## config.mk

```make
export PLATFORM = asap7
export DESIGN_NAME = taximeter_scan_flat
export DESIGN_NICKNAME = d
export VERILOG_FILES = /design/src/rtl/taximeter_scan_if.sv /design/src/rtl/taximeter_scan.sv /design/src/flat_wrapper.sv
export SDC_FILE = /design/constraint.sdc
export NUM_CORES = 1
export LEC_CHECK = 0
export BUFFER_PORTS_ARGS = -buffer_cell BUFx2_ASAP7_75t_R
export CAP_MARGIN = 40
export CORE_UTILIZATION = 35
export CORNER = TC
export CTS_BUF_LIST = BUFx4_ASAP7_75t_R
export CTS_CLUSTER_SIZE = 30
export DETAILED_ROUTE_END_ITERATION = 16
export PLACE_DENSITY = 0.54
export REMOVE_ABC_BUFFERS = 1
export SLEW_MARGIN = 10
export SYNTH_ARGS = -nofsm -noshare
export SYNTH_HDL_FRONTEND = slang
export SYNTH_SLANG_ARGS = --single-unit
```

## constraint.sdc

```tcl
# times in ps, capacitances in fF
create_clock -name clk -period 570 [get_ports clk]
set_input_delay 114 -clock clk [delete_from_list [all_inputs] [get_ports clk]]
set_output_delay 114 -clock clk [all_outputs]
set_load 1 [all_outputs]
```

## src/rtl/taximeter_scan_if.sv

```systemverilog
// Display-scan bus: fare/distance BCD in, one multiplexed digit out.
interface taximeter_scan_if;
    logic        scan_en;
    logic [15:0] fare_bcd;
    logic [15:0] dist_bcd;
    logic [3:0]  digit_bcd;
    logic [7:0]  dig_sel;
    logic        dp;
    logic        blank;

    // Meter-side producer of the readings.
    modport master (
        output scan_en, fare_bcd, dist_bcd,
        input  digit_bcd, dig_sel, dp, blank
    );

    // Scanner consuming readings and driving the display.
    modport slave (
        input  scan_en, fare_bcd, dist_bcd,
        output digit_bcd, dig_sel, dp, blank
    );
endinterface

```

## src/rtl/taximeter_scan.sv

```systemverilog
// Eight-digit multiplexed display scanner for a taximeter.
// Positions 0..3 show the fare (ddd.d yuan), positions 4..7 the
// distance (ddd.d km). Inputs are latched once per frame, at the 7->0
// wrap, so a reading never tears within a frame. Outputs are a thin
// decode of registered state and are gated by scan_en, so pausing
// darkens the display in the same cycle and the digit interrupted by a
// pause keeps all of its remaining lit cycles on resume.
module taximeter_scan #(
    parameter int unsigned SCAN_DIV = 50000
) (
    input  logic          clk,
    input  logic          rst_n,
    taximeter_scan_if.slave bus
);
    localparam int unsigned PW = (SCAN_DIV > 1) ? $clog2(SCAN_DIV) : 1;
    localparam logic [PW-1:0] TC_VAL = PW'(SCAN_DIV - 1);

    logic [PW-1:0] r_presc;
    logic [2:0]    r_idx;
    logic [15:0]   r_fare_sh;
    logic [15:0]   r_dist_sh;

    logic          w_tc;
    logic          w_wrap;
    logic [15:0]   w_grp;
    logic [3:0]    w_raw;
    logic          w_zero_blank;
    logic [3:0]    w_digit;
    logic [7:0]    w_sel;
    logic          w_dp;
    logic          w_blank;

    assign w_tc   = bus.scan_en && (r_presc == TC_VAL);
    assign w_wrap = w_tc && (r_idx == 3'd7);

    // Prescaler: counts lit cycles of the current digit, frozen while paused.
    always_ff @(posedge clk or negedge rst_n) begin
        if (!rst_n) begin
            r_presc <= '0;
        end else if (w_tc) begin
            r_presc <= '0;
        end else if (bus.scan_en) begin
            r_presc <= r_presc + PW'(1);
        end
    end

    // Digit index: advances on terminal count, wraps 7->0 naturally.
    always_ff @(posedge clk or negedge rst_n) begin
        if (!rst_n) begin
            r_idx <= 3'd0;
        end else if (w_tc) begin
            r_idx <= r_idx + 3'd1;
        end
    end

    // Shadow readings: captured only at the frame wrap.
    always_ff @(posedge clk or negedge rst_n) begin
        if (!rst_n) begin
            r_fare_sh <= 16'h0000;
            r_dist_sh <= 16'h0000;
        end else if (w_wrap) begin
            r_fare_sh <= bus.fare_bcd;
            r_dist_sh <= bus.dist_bcd;
        end
    end

    // Select the active digit and decide leading-zero suppression.
    always_comb begin
        w_grp        = r_idx[2] ? r_dist_sh : r_fare_sh;
        w_raw        = 4'd0;
        w_zero_blank = 1'b0;
        case (r_idx[1:0])
            2'd0: w_raw = w_grp[3:0];
            2'd1: w_raw = w_grp[7:4];
            2'd2: begin
                w_raw        = w_grp[11:8];
                w_zero_blank = (w_grp[15:12] == 4'd0) && (w_grp[11:8] == 4'd0);
            end
            default: begin
                w_raw        = w_grp[15:12];
                w_zero_blank = (w_grp[15:12] == 4'd0);
            end
        endcase
    end

    // Drive the display: reset look, dark while paused, else the active digit.
    always_comb begin
        w_digit = 4'd0;
        w_sel   = 8'hFF;
        w_dp    = 1'b0;
        w_blank = 1'b1;
        if (!rst_n) begin
            w_sel   = 8'hFE;
            w_blank = 1'b0;
        end else if (bus.scan_en) begin
            w_sel   = ~(8'd1 << r_idx);
            w_dp    = (r_idx[1:0] == 2'd1);
            w_blank = w_zero_blank;
            w_digit = w_zero_blank ? 4'd0 : w_raw;
        end
    end

    assign bus.digit_bcd = w_digit;
    assign bus.dig_sel   = w_sel;
    assign bus.dp        = w_dp;
    assign bus.blank     = w_blank;

endmodule

```

## src/flat_wrapper.sv

```systemverilog
// flat-port wrapper written by rule: the top's interface ports become plain ports
module taximeter_scan_flat 
#(
    parameter int unsigned SCAN_DIV = 50000
)
  (clk, rst_n, bus_scan_en, bus_fare_bcd, bus_dist_bcd, bus_digit_bcd, bus_dig_sel, bus_dp, bus_blank);
  taximeter_scan_if bus_i ();
  input  logic clk;
  input  logic rst_n;
  input wire logic [$bits(bus_i.scan_en)-1:0] bus_scan_en;
  input wire logic [$bits(bus_i.fare_bcd)-1:0] bus_fare_bcd;
  input wire logic [$bits(bus_i.dist_bcd)-1:0] bus_dist_bcd;
  output wire logic [$bits(bus_i.digit_bcd)-1:0] bus_digit_bcd;
  output wire logic [$bits(bus_i.dig_sel)-1:0] bus_dig_sel;
  output wire logic [$bits(bus_i.dp)-1:0] bus_dp;
  output wire logic [$bits(bus_i.blank)-1:0] bus_blank;
  assign bus_i.scan_en = bus_scan_en;
  assign bus_i.fare_bcd = bus_fare_bcd;
  assign bus_i.dist_bcd = bus_dist_bcd;
  assign bus_digit_bcd = bus_i.digit_bcd;
  assign bus_dig_sel = bus_i.dig_sel;
  assign bus_dp = bus_i.dp;
  assign bus_blank = bus_i.blank;
  taximeter_scan #(.SCAN_DIV(SCAN_DIV)) u_core (.clk(clk), .rst_n(rst_n), .bus(bus_i));
endmodule
```

## asap7_excerpts/config.mk

```make
# Some lines of asap7/config.mk
# The design's config.mk overrides what is set with ?=.
export DONT_USE_CELLS          = *x1p*_ASAP7* *xp*_ASAP7*
export DONT_USE_CELLS          += SDF* ICG*
export IO_PLACER_H             ?= M4
export IO_PLACER_V             ?= M5
export MIN_ROUTING_LAYER       ?= M2
export MIN_CLK_ROUTING_LAYER   ?= M4
export MAX_ROUTING_LAYER       ?= M7
```

## asap7_excerpts/tech.lef

```lef
# Some lines of asap7/lef/asap7_tech_1x_201209.lef
LAYER M2
  TYPE ROUTING ;
  DIRECTION HORIZONTAL ;
  WIDTH 0.018 ;
  PITCH 0.045 0.036 ;
END M2
LAYER M3
  TYPE ROUTING ;
  DIRECTION VERTICAL ;
  PITCH 0.036 ;
  WIDTH 0.018 ;
END M3
LAYER M4
  TYPE ROUTING ;
  DIRECTION HORIZONTAL ;
  PITCH 0.048 ;
  WIDTH 0.024 ;
END M4
LAYER M5
  TYPE ROUTING ;
  DIRECTION VERTICAL ;
  PITCH 0.048 ;
  WIDTH 0.024 ;
END M5
LAYER M6
  TYPE ROUTING ;
  DIRECTION HORIZONTAL ;
  PITCH 0.064 ;
  WIDTH 0.032 ;
END M6
LAYER M7
  TYPE ROUTING ;
  DIRECTION VERTICAL ;
  PITCH 0.064 ;
  WIDTH 0.032 ;
  TYPE ROUTING ;
  DIRECTION VERTICAL ;
END M7
# Some lines of asap7/lef/asap7sc7p5t_28_R_1x_220121a.lef
SITE asap7sc7p5t
  CLASS CORE ;
  SIZE 0.054 BY 0.270 ;
END asap7sc7p5t
```

## asap7_excerpts/setRC.tcl

```tcl
# Some lines of asap7/setRC.tcl
# Resistance in kohm and capacitance in fF, per um of wire. Final timing uses extracted values instead.
set_layer_rc -layer M2 -resistance 4.62311E-02 -capacitance 1.84542E-01
set_layer_rc -layer M3 -resistance 3.63251E-02 -capacitance 1.53955E-01
set_layer_rc -layer M4 -resistance 2.03083E-02 -capacitance 1.89434E-01
set_layer_rc -layer M5 -resistance 1.93005E-02 -capacitance 1.71593E-01
set_layer_rc -layer M6 -resistance 1.18619E-02 -capacitance 1.76146E-01
set_layer_rc -layer M7 -resistance 1.25311E-02 -capacitance 1.47030E-01
set_wire_rc -signal -resistance 3.23151E-02 -capacitance 1.73323E-01
set_wire_rc -clock -resistance 5.13971E-02 -capacitance 1.44549E-01
```

## asap7_excerpts/cells.lib

```liberty
/* Excerpt of the cell library that the flow read, with its values unchanged. Cells: for some kinds
   of gate, the type with the most instances after synthesis of the first run. Some cells of the
   worst setup path after synthesis of the first run are included. Some of that path's arcs have
   their delay table, in full. Of an arc's conditions, only those that set its delay on the path are
   kept. The other tables are samples, cut to their first index points. All files have the units and
   conditions of the first. Other cells, attributes and tables are omitted. */
/* asap7/lib/NLDM/asap7sc7p5t_INVBUF_RVT_TT_nldm_220122.lib.gz */
library (asap7sc7p5t_INVBUF_RVT_TT_nldm_211120) {
  delay_model : table_lookup;
  capacitive_load_unit (1,ff);
  leakage_power_unit : "1pW";
  time_unit : "1ps";
  voltage_unit : "1V";
  nom_temperature : 25;
  nom_voltage : 0.7;
  operating_conditions (PVT_0P7V_25C) {
    process : 1;
    temperature : 25;
    voltage : 0.7;
  }
  cell (INVx1_ASAP7_75t_R) {
    area : 0.04374;
    leakage_power () {
      value : 51.1588;
    }
    pin (Y) {
      direction : output;
      function : "!A";
    }
    pin (A) {
      direction : input;
      capacitance : 0.619928;
    }
  }
}
/* asap7/lib/NLDM/asap7sc7p5t_OA_RVT_TT_nldm_211120.lib.gz */
library (asap7sc7p5t_OA_RVT_TT_nldm_211120) {
  lu_table_template (delay_template_7x7_x1) {
    variable_1 : input_net_transition;
    variable_2 : total_output_net_capacitance;
  }
  cell (OA211x2_ASAP7_75t_R) {
    area : 0.11664;
    pin (Y) {
      direction : output;
      function : "(A1 * B * C) + (A2 * B * C)";
      timing () {
        related_pin : "C";
        timing_sense : positive_unate;
        timing_type : combinational;
        when : "(A1 * A2 * B)";
        cell_fall (delay_template_7x7_x1) {
          index_1 ("5, 10, 20, 40, 80, 160, 320");
          index_2 ("1.44, 2.88, 5.76, 11.52, 23.04, 46.08, 92.16");
          values ( \
            "37.0058, 41.0607, 47.5157, 58.1901, 77.7215, 115.512, 190.652", \
            "38.6479, 42.7264, 49.1665, 59.8445, 79.4002, 117.215, 192.336", \
            "42.104, 46.1781, 52.5883, 63.3702, 82.926, 120.724, 195.861", \
            "49.774, 53.8421, 60.2916, 71.0875, 90.6308, 128.458, 203.58", \
            "64.0913, 68.2256, 74.6866, 85.4773, 104.973, 142.811, 217.838", \
            "86.499, 91.0953, 98.195, 109.334, 129.061, 166.855, 241.953", \
            "118.42, 123.889, 131.769, 143.737, 163.894, 201.632, 276.585" \
          );
        }
      }
    }
    pin (A1) {
      direction : input;
      capacitance : 0.488092;
    }
    pin (A2) {
      direction : input;
      capacitance : 0.516908;
    }
    pin (B) {
      direction : input;
      capacitance : 0.393812;
    }
    pin (C) {
      direction : input;
      capacitance : 0.404454;
    }
  }
  cell (OA21x2_ASAP7_75t_R) {
    area : 0.10206;
    leakage_power () {
      value : 177.822;
    }
    pin (Y) {
      direction : output;
      function : "(A1 * B) + (A2 * B)";
    }
    pin (A1) {
      direction : input;
      capacitance : 0.554684;
    }
    pin (A2) {
      direction : input;
      capacitance : 0.584891;
    }
    pin (B) {
      direction : input;
      capacitance : 0.572654;
    }
  }
}
/* asap7/lib/NLDM/asap7sc7p5t_SEQ_RVT_TT_nldm_220123.lib */
library (asap7sc7p5t_SEQ_RVT_TT_nldm_220123) {
  lu_table_template (delay_template_7x7) {
    variable_1 : input_net_transition;
    variable_2 : total_output_net_capacitance;
  }
  power_lut_template (passive_power_template_7x1) {
    variable_1 : input_transition_time;
  }
  cell (DFFASRHQNx1_ASAP7_75t_R) {
    area : 0.37908;
    leakage_power () {
      value : 288.555;
    }
    pin (QN) {
      direction : output;
      function : "IQN";
      timing () {
        related_pin : "CLK";
        timing_sense : non_unate;
        timing_type : rising_edge;
        cell_rise (delay_template_7x7) {
          index_1 ("5, 10, 20, 40, 80, 160, 320");
          index_2 ("0.72, 1.44, 2.88, 5.76, 11.52, 23.04, 46.08");
          values ( \
            "51.286, 56.4726, 65.0016, 79.1087, 103.387, 149.391, 240.437", \
            "53.0107, 58.1956, 66.7304, 80.8384, 105.117, 151.12, 242.151", \
            "56.3661, 61.5683, 70.0939, 84.197, 108.496, 154.343, 245.679", \
            "61.9452, 67.1315, 75.668, 89.7751, 114.05, 160.054, 251.087", \
            "69.8395, 75.034, 83.5705, 97.6775, 121.97, 167.944, 259.157", \
            "80.5917, 85.7686, 94.3048, 108.414, 132.658, 178.637, 269.669", \
            "94.6007, 99.7828, 108.309, 122.414, 146.703, 192.672, 283.54" \
          );
        }
      }
    }
    pin (CLK) {
      direction : input;
      capacitance : 0.462899;
      internal_power () {
        when : "(!D * !RESETN * !SETN * !QN)";
        rise_power (passive_power_template_7x1) {
          index_1 ("5, 10");
          values ( \
            "0.267014, 0.264108" \
          );
        }
      }
    }
    pin (D) {
      direction : input;
      capacitance : 0.561679;
    }
    pin (RESETN) {
      direction : input;
      capacitance : 0.73979;
    }
    pin (SETN) {
      direction : input;
      capacitance : 1.07945;
    }
    ff (IQN,IQNN) {
      clear : "!SETN";
      clocked_on : "CLK";
      next_state : "!D";
      preset : "!RESETN";
    }
  }
}
/* asap7/lib/NLDM/asap7sc7p5t_SIMPLE_RVT_TT_nldm_211120.lib.gz */
library (asap7sc7p5t_SIMPLE_RVT_TT_nldm_211120) {
  lu_table_template (delay_template_7x7_x1) {
    variable_1 : input_net_transition;
    variable_2 : total_output_net_capacitance;
  }
  cell (OR3x1_ASAP7_75t_R) {
    area : 0.08748;
    pin (Y) {
      direction : output;
      function : "(A) + (B) + (C)";
      timing () {
        related_pin : "B";
        timing_sense : positive_unate;
        timing_type : combinational;
        cell_fall (delay_template_7x7_x1) {
          index_1 ("5, 10, 20, 40, 80, 160, 320");
          index_2 ("0.72, 1.44, 2.88, 5.76, 11.52, 23.04, 46.08");
          values ( \
            "27.4302, 31.0292, 36.947, 47.2419, 66.3424, 103.807, 178.462", \
            "28.5706, 32.1562, 38.094, 48.3869, 67.5059, 104.964, 179.622", \
            "30.9661, 34.5532, 40.4876, 50.7821, 69.9154, 107.366, 182.025", \
            "35.4464, 39.0772, 45.0603, 55.3883, 74.5117, 111.955, 186.613", \
            "42.1911, 46.0072, 52.2006, 62.8343, 82.1971, 119.682, 194.327", \
            "52.2049, 56.285, 62.7755, 73.5906, 93.0974, 131.046, 205.641", \
            "67.7803, 72.1708, 79.2073, 90.3937, 110.074, 147.822, 223.104" \
          );
        }
      }
    }
    pin (A) {
      direction : input;
      capacitance : 0.591509;
    }
    pin (B) {
      direction : input;
      capacitance : 0.553062;
    }
    pin (C) {
      direction : input;
      capacitance : 0.553348;
    }
  }
  cell (OR4x1_ASAP7_75t_R) {
    area : 0.10206;
    leakage_power () {
      value : 88.8269;
    }
    pin (Y) {
      direction : output;
      function : "(A) + (B) + (C) + (D)";
    }
    pin (A) {
      direction : input;
      capacitance : 0.596175;
    }
    pin (B) {
      direction : input;
      capacitance : 0.551855;
    }
    pin (C) {
      direction : input;
      capacitance : 0.547777;
    }
    pin (D) {
      direction : input;
      capacitance : 0.567232;
    }
  }
}
```

Cells and area after synthesis of the first run, for the excerpt's cell types
{"cell_type": "DFFASRHQNx1", "n": 51, "total_area_um2": 19.333}
{"cell_type": "OA21x2", "n": 46, "total_area_um2": 4.695}
{"cell_type": "OR4x1", "n": 40, "total_area_um2": 4.082}
{"cell_type": "INVx1", "n": 39, "total_area_um2": 1.706}
{"cell_type": "OR3x1", "n": 12, "total_area_um2": 1.050}
{"cell_type": "OA211x2", "n": 9, "total_area_um2": 1.050}
{"cell_type": "types not in the excerpt (25)", "n": 106, "total_area_um2": 11.197}
{"cell_type": "all cells", "n": 303, "total_area_um2": 43.113}

Slew, load and delay along the worst setup path after synthesis of the first run
OpenSTA, ideal clock, no wires.
{"block": "synth_path_start", "path_kind": "register to output", "launch_clock_arrival_ps": 0.0}
{"cell_type": "DFFASRHQNx1", "pins": "CLK -> QN", "edges": "rise -> rise", "input_transition_ps": 0.0, "fanout": 1, "output_load_fF": 0.53, "arc_delay_ps": 48.2}
{"cell_type": "BUFx2", "pins": "A -> Y", "edges": "rise -> rise", "input_transition_ps": 17.2, "fanout": 6, "output_load_fF": 3.81, "arc_delay_ps": 26.6}
{"cell_type": "BUFx2", "pins": "A -> Y", "edges": "rise -> rise", "input_transition_ps": 20.7, "fanout": 10, "output_load_fF": 9.08, "arc_delay_ps": 38.4}
{"cell_type": "NAND2x1", "pins": "B -> Y", "edges": "rise -> fall", "input_transition_ps": 43.3, "fanout": 1, "output_load_fF": 0.40, "arc_delay_ps": 11.3}
{"cell_type": "OA211x2", "pins": "C -> Y", "edges": "fall -> fall", "input_transition_ps": 13.1, "fanout": 1, "output_load_fF": 0.55, "arc_delay_ps": 37.2}
{"cell_type": "OR3x1", "pins": "B -> Y", "edges": "fall -> fall", "input_transition_ps": 12.5, "fanout": 1, "output_load_fF": 0.39, "arc_delay_ps": 27.5}
{"cell_type": "OA211x2", "pins": "B -> Y", "edges": "fall -> fall", "input_transition_ps": 9.9, "fanout": 1, "output_load_fF": 1.00, "arc_delay_ps": 35.6}
{"block": "synth_path_end", "t_arrival_ps": 224.8, "required_ps": 456.0, "slack_ps": 231.2}

==> results of run 1 <==
[metal layers]
layer	vias to the layer above	track usage [%]
M5	0	2.40
M1	1173	-
M3	109	12.5
M2	1656	15.7
M7	-	0
M6	0	0
M4	36	1.52
[cell type report]
| type | instances | area, µm² |
|---|---|---|
| Clock inverter | 3 | 0.233 |
| Tie cell | 51 | 2.23 |
| Tap cell | 80 | 2.33 |
| Sequential cell | 51 | 19.3 |
| Clock buffer | 5 | 0.510 |
| Multi-Input combinational cell | 188 | 19.8 |
| Timing Repair Buffer | 53 | 3.99 |
| Fill cell | 664 | 69.4 |
| Inverter | 40 | 1.78 |
[metrics by stage]
step / worst slack, ps / power (W) / hold slack [ps] / cell area (µm²)
after floorplan: 149 / 0.000169 / 69.4 / 43.1
after global placement: 150 / 0.000183 / 71.7 / 49.4
after detailed placement: 146 / 0.000184 / 71.9 / 49.4
after CTS: 106 / 0.000237 / 70.8 / 50.2
after global routing: 92.8 / 0.000244 / 73.2 / 50.2
final: 108 / 0.000235 / 70.4 / 50.2
[worst max-delay path, delay by kind of cell (launching register included)]
kind / cells / cell delay, ps
and+or+nand+nor: 1 / 28
AOI/OAI and AO/OA: 2 / 89
DFF: 1 / 103
buffers and inverters: 2 / 67
[logic make-up after synthesis]
family / after synthesis / share of synthesized area, %
other: 1 / 0.101
buffers and inverters: 63 / 9.23
AND/OR/NAND/NOR: 110 / 24.9
AO/OA/AOI/OAI: 67 / 16.8
XOR/XNOR: 11 / 4.09
flip-flops: 51 / 44.8
[registers in the layout, summed over array words and instances, names as in the netlist]
register,cells
u_core.r_dist_sh,16
u_core.r_fare_sh,16
u_core.r_idx,3
u_core.r_presc,16
[worst max path at each step]
stage	from	to	slack [ps]	cells past startpoint
global placement	bus_scan_en	u_core.r_dist_sh[6]	150	5
finish	u_core.r_idx[1]	bus_digit_bcd[1]	108	5
floorplan	u_core.r_idx[2]	bus_digit_bcd[0]	149	4
global route	u_core.r_idx[1]	bus_digit_bcd[1]	93	5
detailed placement	bus_scan_en	u_core.r_dist_sh[0]	146	5
CTS	u_core.r_idx[1]	bus_digit_bcd[1]	106	5
[power breakdown]
| part | leakage [nW] | total, W | switching (W) | internal [W] |
|---|---|---|---|---|
| clock | 0.853 | 0.0000538 | 0.0000354 | 0.0000184 |
| sequential | 8.87 | 0.000121 | 0.0000163 | 0.000105 |
| combinational | 21.6 | 0.0000602 | 0.0000275 | 0.0000327 |
| total | 31.3 | 0.000235 | 0.0000792 | 0.000156 |
[layout by cell type, fill, tap and decap left out, types with 5 or more instances in the layout]
cell type and instances:
BUFx4 5, TIEHIx1 51, XNOR2x2 6, OA211x2 9
OR3x1 12, OR4x1 40, OA21x2 46, NOR2x1 5
OAI21x1 5, INVx1 39, AND2x2 5, DFFASRHQNx1 51
AND3x1 7, OR5x1 5, NAND2x1 26, BUFx2 48
XOR2x2 5
==> flow_summary.ini, run 1 <==
[placed_design]
place_inst = 463
place_congestion = 0.528
hpwl_um = 643
io_buffers = 48

[die]
die_x_um = 13.1
dieArea_um2 = 172
placementRows = 40
design.core.area_um2 = 120
die_h_um = 13.1
io-pin-count = 49
initial_utilization_pct = 36.1

[route]
vias = 2974
ant_nets = 0
viasPerCell = 6.31
top_layer_used = M5
wirelength_um = 870
dr.pass1.iters = 3
drc = 0
drt_iter0_drc = 50
wl_per_cell_um = 1.85
dr_wl_m4_um = 53
wl_m2_um = 372
wl_m3_um = 403

[synth]
ys_types = 31
postSynth.asyncResetShare_pct = 100
yosysMostFrequentCell = DFFASRHQNx1
synth_top_cell_by_area = DFFASRHQNx1
netlist_top_cells_area = DFFASRHQNx1 (45%), OA21x2 (11%), OR4x1 (9.5%)
ys_ff_latch = 51
yosysSeqAreaShare_pct = 44.8
ys.flop_type = DFFASRHQNx1
synth_common_cells = DFFASRHQNx1 (51), OA21x2 (46), OR4x1 (40), INVx1 (39), NAND2x1 (26)
synth_area_um2 = 43.1
syn_inst = 303
ys_warn_count = 1
synth.top_cell.area_share_pct = 44.8
syn_avg_cell_area_um2 = 0.142

[clock_network]
cts_tree = done
cts.sinks = 51
cts_resized = 0
clock-root-buffer = BUFx4
clk_pin_slew_ps = 30
cts_buffers = 5
clock_latency_ps = 60
cts_setup_buffers = 0
cts_buffer_depth = 2
h-tree-depth = 2
hold_buffers = 0

[critical_path]
crit_required_ps = 456
reg2regPathDepth = 4
path_class = flip-flop to primary output
start_kind = flip-flop
cpMostUsedCell = OA211x2
critPathArrivalTime_ps = 348
crit_chain = INVx1, OA211x2, OR3x1, OA211x2, BUFx2
r2r_slack_ps = 165
worst_r2r_startpoint = u_core.r_presc[0]
slowest_stage = DFFASRHQNx1
critPathCaptureType = primary output
path_max_fanout = 13
max_stage_delay_ps = 103
rr_endpoint = u_core.r_fare_sh[6]

[global_routing]
grt_overflow = 0
grt_pass1_vias = 2976
grt_max_degree = 36
grt_use_total_pct = 6.52
grt_pass1_wl_mm = 1.42

[power]
ir_drop_mv = 2.02
leakagePower_nw = 31.3
powerDensity_mw_per_mm2 = 4680

[timing]
tightest_slew_ps = 161
fin_crit_ps = 462
fin_crit_sh_pct = 81.1
rsz0062_at_grt = no
max_freq_ghz = 2.16
hold_viol = 0
setup_tns_ps = 0
skew_ps = 4.82
slew_headroom_pct = 49.6
setup_viol = 0
drv_slew = 0

[final_layout]
drive_gt1_share_pct = 36.1
stdcell_count = 471
diodes = 0
final_util_pct = 42.0
syn2layout_area_growth_pct = 16.4
fin_nets = 425

[min_path]
hp-class = flip-flop to flip-flop
hold_depth = 2
min_to = u_core.r_dist_sh[11]
hold_start = u_core.r_dist_sh[11]

[job]
max_cap_viol_count = 0

[outcome]
status = complete, no violations
(Power assumes the default switching activity.)
==> inputs of run 2 (changes only) <==
--- a/config.mk
+++ b/config.mk
@@ -12,7 +12,7 @@
 export CTS_BUF_LIST = BUFx4_ASAP7_75t_R
 export CTS_CLUSTER_SIZE = 30
 export DETAILED_ROUTE_END_ITERATION = 16
-export PLACE_DENSITY = 0.54
+export PLACE_DENSITY = 0.56
 export REMOVE_ABC_BUFFERS = 1
 export SLEW_MARGIN = 10
 export SYNTH_ARGS = -nofsm -noshare
==> constraint.sdc (replaced) <==
# times in ps, capacitances in fF
create_clock -name clk -period 390 [get_ports clk]
set_input_delay 78 -clock clk [delete_from_list [all_inputs] [get_ports clk]]
set_output_delay 78 -clock clk [all_outputs]
set_load 1 [all_outputs]
==> flow_summary.ini, run 2 (synthesis gave the netlist of run 1 again) <==
[power]
leakagePower_nw = 32.6
powerDensity_mw_per_mm2 = 6850
ir_drop_mv = 2.99

[critical_path]
worst_r2r_startpoint = u_core.r_presc[8]
reg2regPathDepth = 4
critPathCaptureType = primary output
critPathArrivalTime_ps = 300
start_kind = flip-flop
path_max_fanout = 13
path_class = flip-flop to primary output
worstSetupStartpoint = u_core.r_idx[0]
crit_required_ps = 312

[final_layout]
stdcell_count = 479
layout_common_cells = DFFASRHQNx1 (51), TIEHIx1 (51), BUFx2 (48)
fin_nets = 433
drive_gt1_share_pct = 37.8
diodes = 0
top_regs = u_core.r_dist_sh: 16 flops, u_core.r_fare_sh: 16 flops, u_core.r_presc: 16 flops
syn2layout_area_growth_pct = 18.2

[clock_network]
clk_pin_slew_ps = 28
cts_buffers = 5
hold_buffers = 0
cts_buffer_depth = 2
cts.sinks = 51
h-tree-depth = 2
cts_tree = done
clock-root-buffer = BUFx4
clock_latency_ps = 59

[timing]
setup_tns_ps = 0
hold_ws_ps = 39.6
hold_viol = 0
slew_headroom_pct = 56.2
rsz0062_at_grt = no
max_freq_ghz = 2.65
drv_slew = 0
tightest_slew_ps = 140
setup_viol = 0
fin_crit_sh_pct = 96.8
skew_ps = 4.96
fin_crit_ps = 378

[route]
drt_iter0_drc = 66
drc = 0
wirelength_um = 901
wl_per_cell_um = 1.88
dr.pass1.iters = 4
vias = 3125
ant_nets = 0
viasPerCell = 6.52

[global_routing]
grt-busiest-layer = M2
grt_pass1_vias = 2942
grt_overflow = 0
use_m4_pct = 2.37
grt_use_total_pct = 6.71
grt_max_degree = 35
grt_use_m3_pct = 12.8
grt_pass1_wl_mm = 1.45
m2_usage_pct = 16.1

[die]
design.core.area_um2 = 120
initial_utilization_pct = 36.1
dieArea_um2 = 172
die_x_um = 13.1
die_h_um = 13.1
placementRows = 40
io-pin-count = 49

[placed_design]
place_congestion = 0.529
hpwl_um = 669
io_buffers = 48
place_inst = 470

[min_path]
hp-class = input port to async pin

[outcome]
status = complete, no violations

[job]
max_cap_viol_count = 0
run 2: cell types whose count changed in the layout (fill, tap and decap cells not counted):
cell,delta
BUFx3,+7
BUFx4,+2
BUFx5,+1
INVx1,-2
INVx2,+3
INVx3,-2
INVx4,-1
run 2: worst paths after layout:
check | end | slack (ps)
worst min register to register | u_core.r_dist_sh[10] | 71
worst max-delay path | bus_digit_bcd[0] | 12
worst min-delay path | u_core.r_presc[2] | 40
worst max register to register | u_core.r_fare_sh[13] | 44
min in group clk | u_core.r_presc[0] | 56
max in group asynchronous | u_core.r_dist_sh[3] | 301
run 2: what timing repair did:
action,CTS,global route
resized for setup,2,2
endpoints found under the setup margin,2,3
setup buffers,0,1
run 2: power breakdown:
| part | total [W] | internal, W | leakage (nW) | switching (W) |
|---|---|---|---|---|
| combinational | 0.0000916 | 0.0000500 | 22.8 | 0.0000416 |
| sequential | 0.000176 | 0.000153 | 8.87 | 0.0000233 |
| clock | 0.0000812 | 0.0000331 | 0.887 | 0.0000482 |
run 2: area by class of cell:
cell class              instances  area [µm²]
fillers                       647        68.6
well taps                      80        2.33
clock buffers                   7       0.714
inverters                      40        1.81
tie cells                      51        2.23
flip-flops and latches         51        19.3
clock inverters                 1      0.0583
repair buffers                 61        4.72
multi-input cells             188        19.8
run 2: metrics by stage:
stage,setup slack [ps],util [%],area [µm²],total power [W]
floorplan,5.38,-,43.1,0.000248
global placement,40.1,41.9,50.0,0.000270
detailed placement,36.1,41.9,50.0,0.000272
CTS,2.35,42.5,50.9,0.000351
global route,1.32,42.6,51.0,0.000362
finish,12.5,42.6,51.0,0.000349
run 2: per-layer routing:
layer | wire length (µm) | part of all wire (%)
M6 | 0 | 0
M4 | 70 | 7.8
M5 | 28 | 3.1
M2 | 376 | 42
M3 | 426 | 47
M7 | 0 | 0
run 2: critical path: stages (launching register included):
cell	delay, ps
DFFASRHQNx1	90
BUFx6f	37
NAND2x1	10
OA211x2	35
OA21x2	25
OA21x2	24
BUFx2	19
==> inputs of run 3 (changes only) <==
--- a/config.mk
+++ b/config.mk
@@ -9,10 +9,9 @@
 export CAP_MARGIN = 40
 export CORE_UTILIZATION = 35
 export CORNER = TC
-export CTS_BUF_LIST = BUFx4_ASAP7_75t_R
 export CTS_CLUSTER_SIZE = 30
 export DETAILED_ROUTE_END_ITERATION = 16
-export PLACE_DENSITY = 0.56
+export PLACE_DENSITY = 0.59
 export REMOVE_ABC_BUFFERS = 1
 export SLEW_MARGIN = 10
 export SYNTH_ARGS = -nofsm -noshare
==> constraint.sdc (replaced) <==
# times in ps, capacitances in fF
create_clock -name clk -period 410 [get_ports clk]
set_input_delay 82 -clock clk [delete_from_list [all_inputs] [get_ports clk]]
set_output_delay 82 -clock clk [all_outputs]
set_load 1 [all_outputs]
==> flow_summary.ini, run 3 (synthesis gave the netlist of run 1 again) <==
[route]
dr.pass1.iters = 4
vias = 3102
drt_iter0_drc = 101
dr_wl_m4_um = 85
drc = 0
viasPerCell = 6.56
wl_m3_um = 406
wl_m2_um = 377
ant_nets = 0
wirelength_um = 888
wl_per_cell_um = 1.88

[timing]
setup_viol = 0
hold_viol = 0
max_freq_ghz = 2.50
setup_tns_ps = 0
slew_headroom_pct = 49.4
drv_slew = 0
hold_ws_ps = 61.5
rsz0062_at_grt = no
setup_ws_ps = 9.30
fin_crit_ps = 401
skew_ps = 4.12
fin_crit_sh_pct = 97.7
tightest_slew_ps = 162

[die]
placementRows = 40
dieArea_um2 = 172
io-pin-count = 49
initial_utilization_pct = 36.1
die_x_um = 13.1
design.core.area_um2 = 120
die_h_um = 13.1

[final_layout]
diodes = 0
layout_common_cells = DFFASRHQNx1 (51), TIEHIx1 (51), BUFx2 (49)
fin_nets = 428
drive_gt1_share_pct = 36.4
syn2layout_area_growth_pct = 17.0
top_regs = u_core.r_dist_sh: 16 flops, u_core.r_fare_sh: 16 flops, u_core.r_presc: 16 flops
stdcell_count = 473

[clock_network]
cts_resized = 0
h-tree-depth = 2
clk_pin_slew_ps = 27
cts_buffer_depth = 2
hold_buffers = 0
cts_buffers = 5
cts_tree = done
clock_latency_ps = 58
cts_setup_buffers = 0
cts.sinks = 51
clock-root-buffer = BUFx4

[power]
leakagePower_nw = 31.9
pwr-share-clk_pct = 21.8
combPwrFrac_pct = 26.6
ir_drop_mv = 3.55
switchingPower_w = 0.000106
switching_share_pct = 32.7
p_int_w = 0.000218
p_seq_share_pct = 51.6
powerDensity_mw_per_mm2 = 6430

[critical_path]
crit_buf_inv = 2
cpMostUsedCell = OA211x2
max_stage_delay_ps = 74
crit_required_ps = 328
cp_top_family = compound AO/OA/AOI/OAI gates
crit_chain = BUFx10, NAND2x1, OA211x2, OR3x1, OA211x2, BUFx2
start_kind = flip-flop
path_max_fanout = 30
path_class = flip-flop to primary output
slowest_stage = DFFASRHQNx1
critPathCaptureType = primary output
critPathArrivalTime_ps = 319

[placed_design]
pre_cts_ws_ps = 55.8
place_congestion = 0.546
hpwl_um = 634
place_inst = 466
io_buffers = 48

[min_path]
hp-class = input port to flip-flop

[global_routing]
grt_max_degree = 52
grt_pass1_wl_mm = 1.41
grt_use_total_pct = 6.49
grt_overflow = 0
grt_pass1_vias = 2840

[outcome]
status = complete, no violations

[job]
max_cap_viol_count = 0
run 3: cell types whose count changed in the layout (fill, tap and decap cells not counted):
cell	before	now
BUFx10	0	1
BUFx2	48	49
BUFx3	11	6
BUFx4	7	5
BUFx5	1	0
INVx1	37	39
INVx2	3	0
INVx3	1	2
run 3: final cells by class:
cell class                 instances  area, µm²
fill                             645       69.1
multi-input combinational        188       19.8
sequential                        51       19.3
timing repair buffer              56       4.37
tap                               80       2.33
tie                               51       2.23
inverter                          40       1.78
clock buffer                       6      0.583
clock inverter                     1     0.0729
run 3: worst reg2reg max path: cells and delay by family, from the launching register on:
| kind | cells | stage delay [ps] |
|---|---|---|
| and+or+nand+nor | 2 | 154 |
| AOI/OAI and AO/OA | 1 | 50 |
| DFF | 1 | 91 |
| buffers and inverters | 1 | 46 |
run 3: final timing paths:
kind	startpoint	end	slack, ps	depth (start not counted)
hold / removal	bus_scan_en	u_core.r_presc[0]	61	2
setup / recovery	u_core.r_idx[2]	bus_digit_bcd[1]	9	6
max in group asynchronous	rst_n	u_core.r_dist_sh[6]	296	2
min in group asynchronous	rst_n	u_core.r_presc[8]	68	2
hold reg to reg	u_core.r_dist_sh[8]	u_core.r_dist_sh[8]	71	2
setup reg to reg	u_core.r_idx[0]	u_core.r_dist_sh[14]	53	4
run 3: routing by layer:
metal  part of all wire (%)  vias to the layer above  global-route usage (%)
M1                        -                     1178                       -
M2                       42                     1719                    16.2
M3                       46                      178                    12.0
M4                      9.6                       27                    2.39
M5                      2.0                        0                    1.44
M6                        0                        0                       0
M7                        0                        -                       0
run 3: through the flow:
step	utilization (%)	instance area, µm²	power (W)
floorplan	-	43.1	0.000235
finish	42.2	50.5	0.000325
global placement	41.6	49.7	0.000257
CTS	42.2	50.4	0.000326
detailed placement	41.6	49.7	0.000258
global route	42.2	50.5	0.000336
run 3: power groups by stage:
stage               registers (W)  logic (W)  clock network (W)
CTS                      0.000167  0.0000866          0.0000720
global placement         0.000171  0.0000856                  0
detailed placement       0.000171  0.0000863                  0
floorplan                0.000170  0.0000654                  0
global route             0.000169  0.0000914          0.0000755
finish                   0.000167  0.0000864          0.0000707
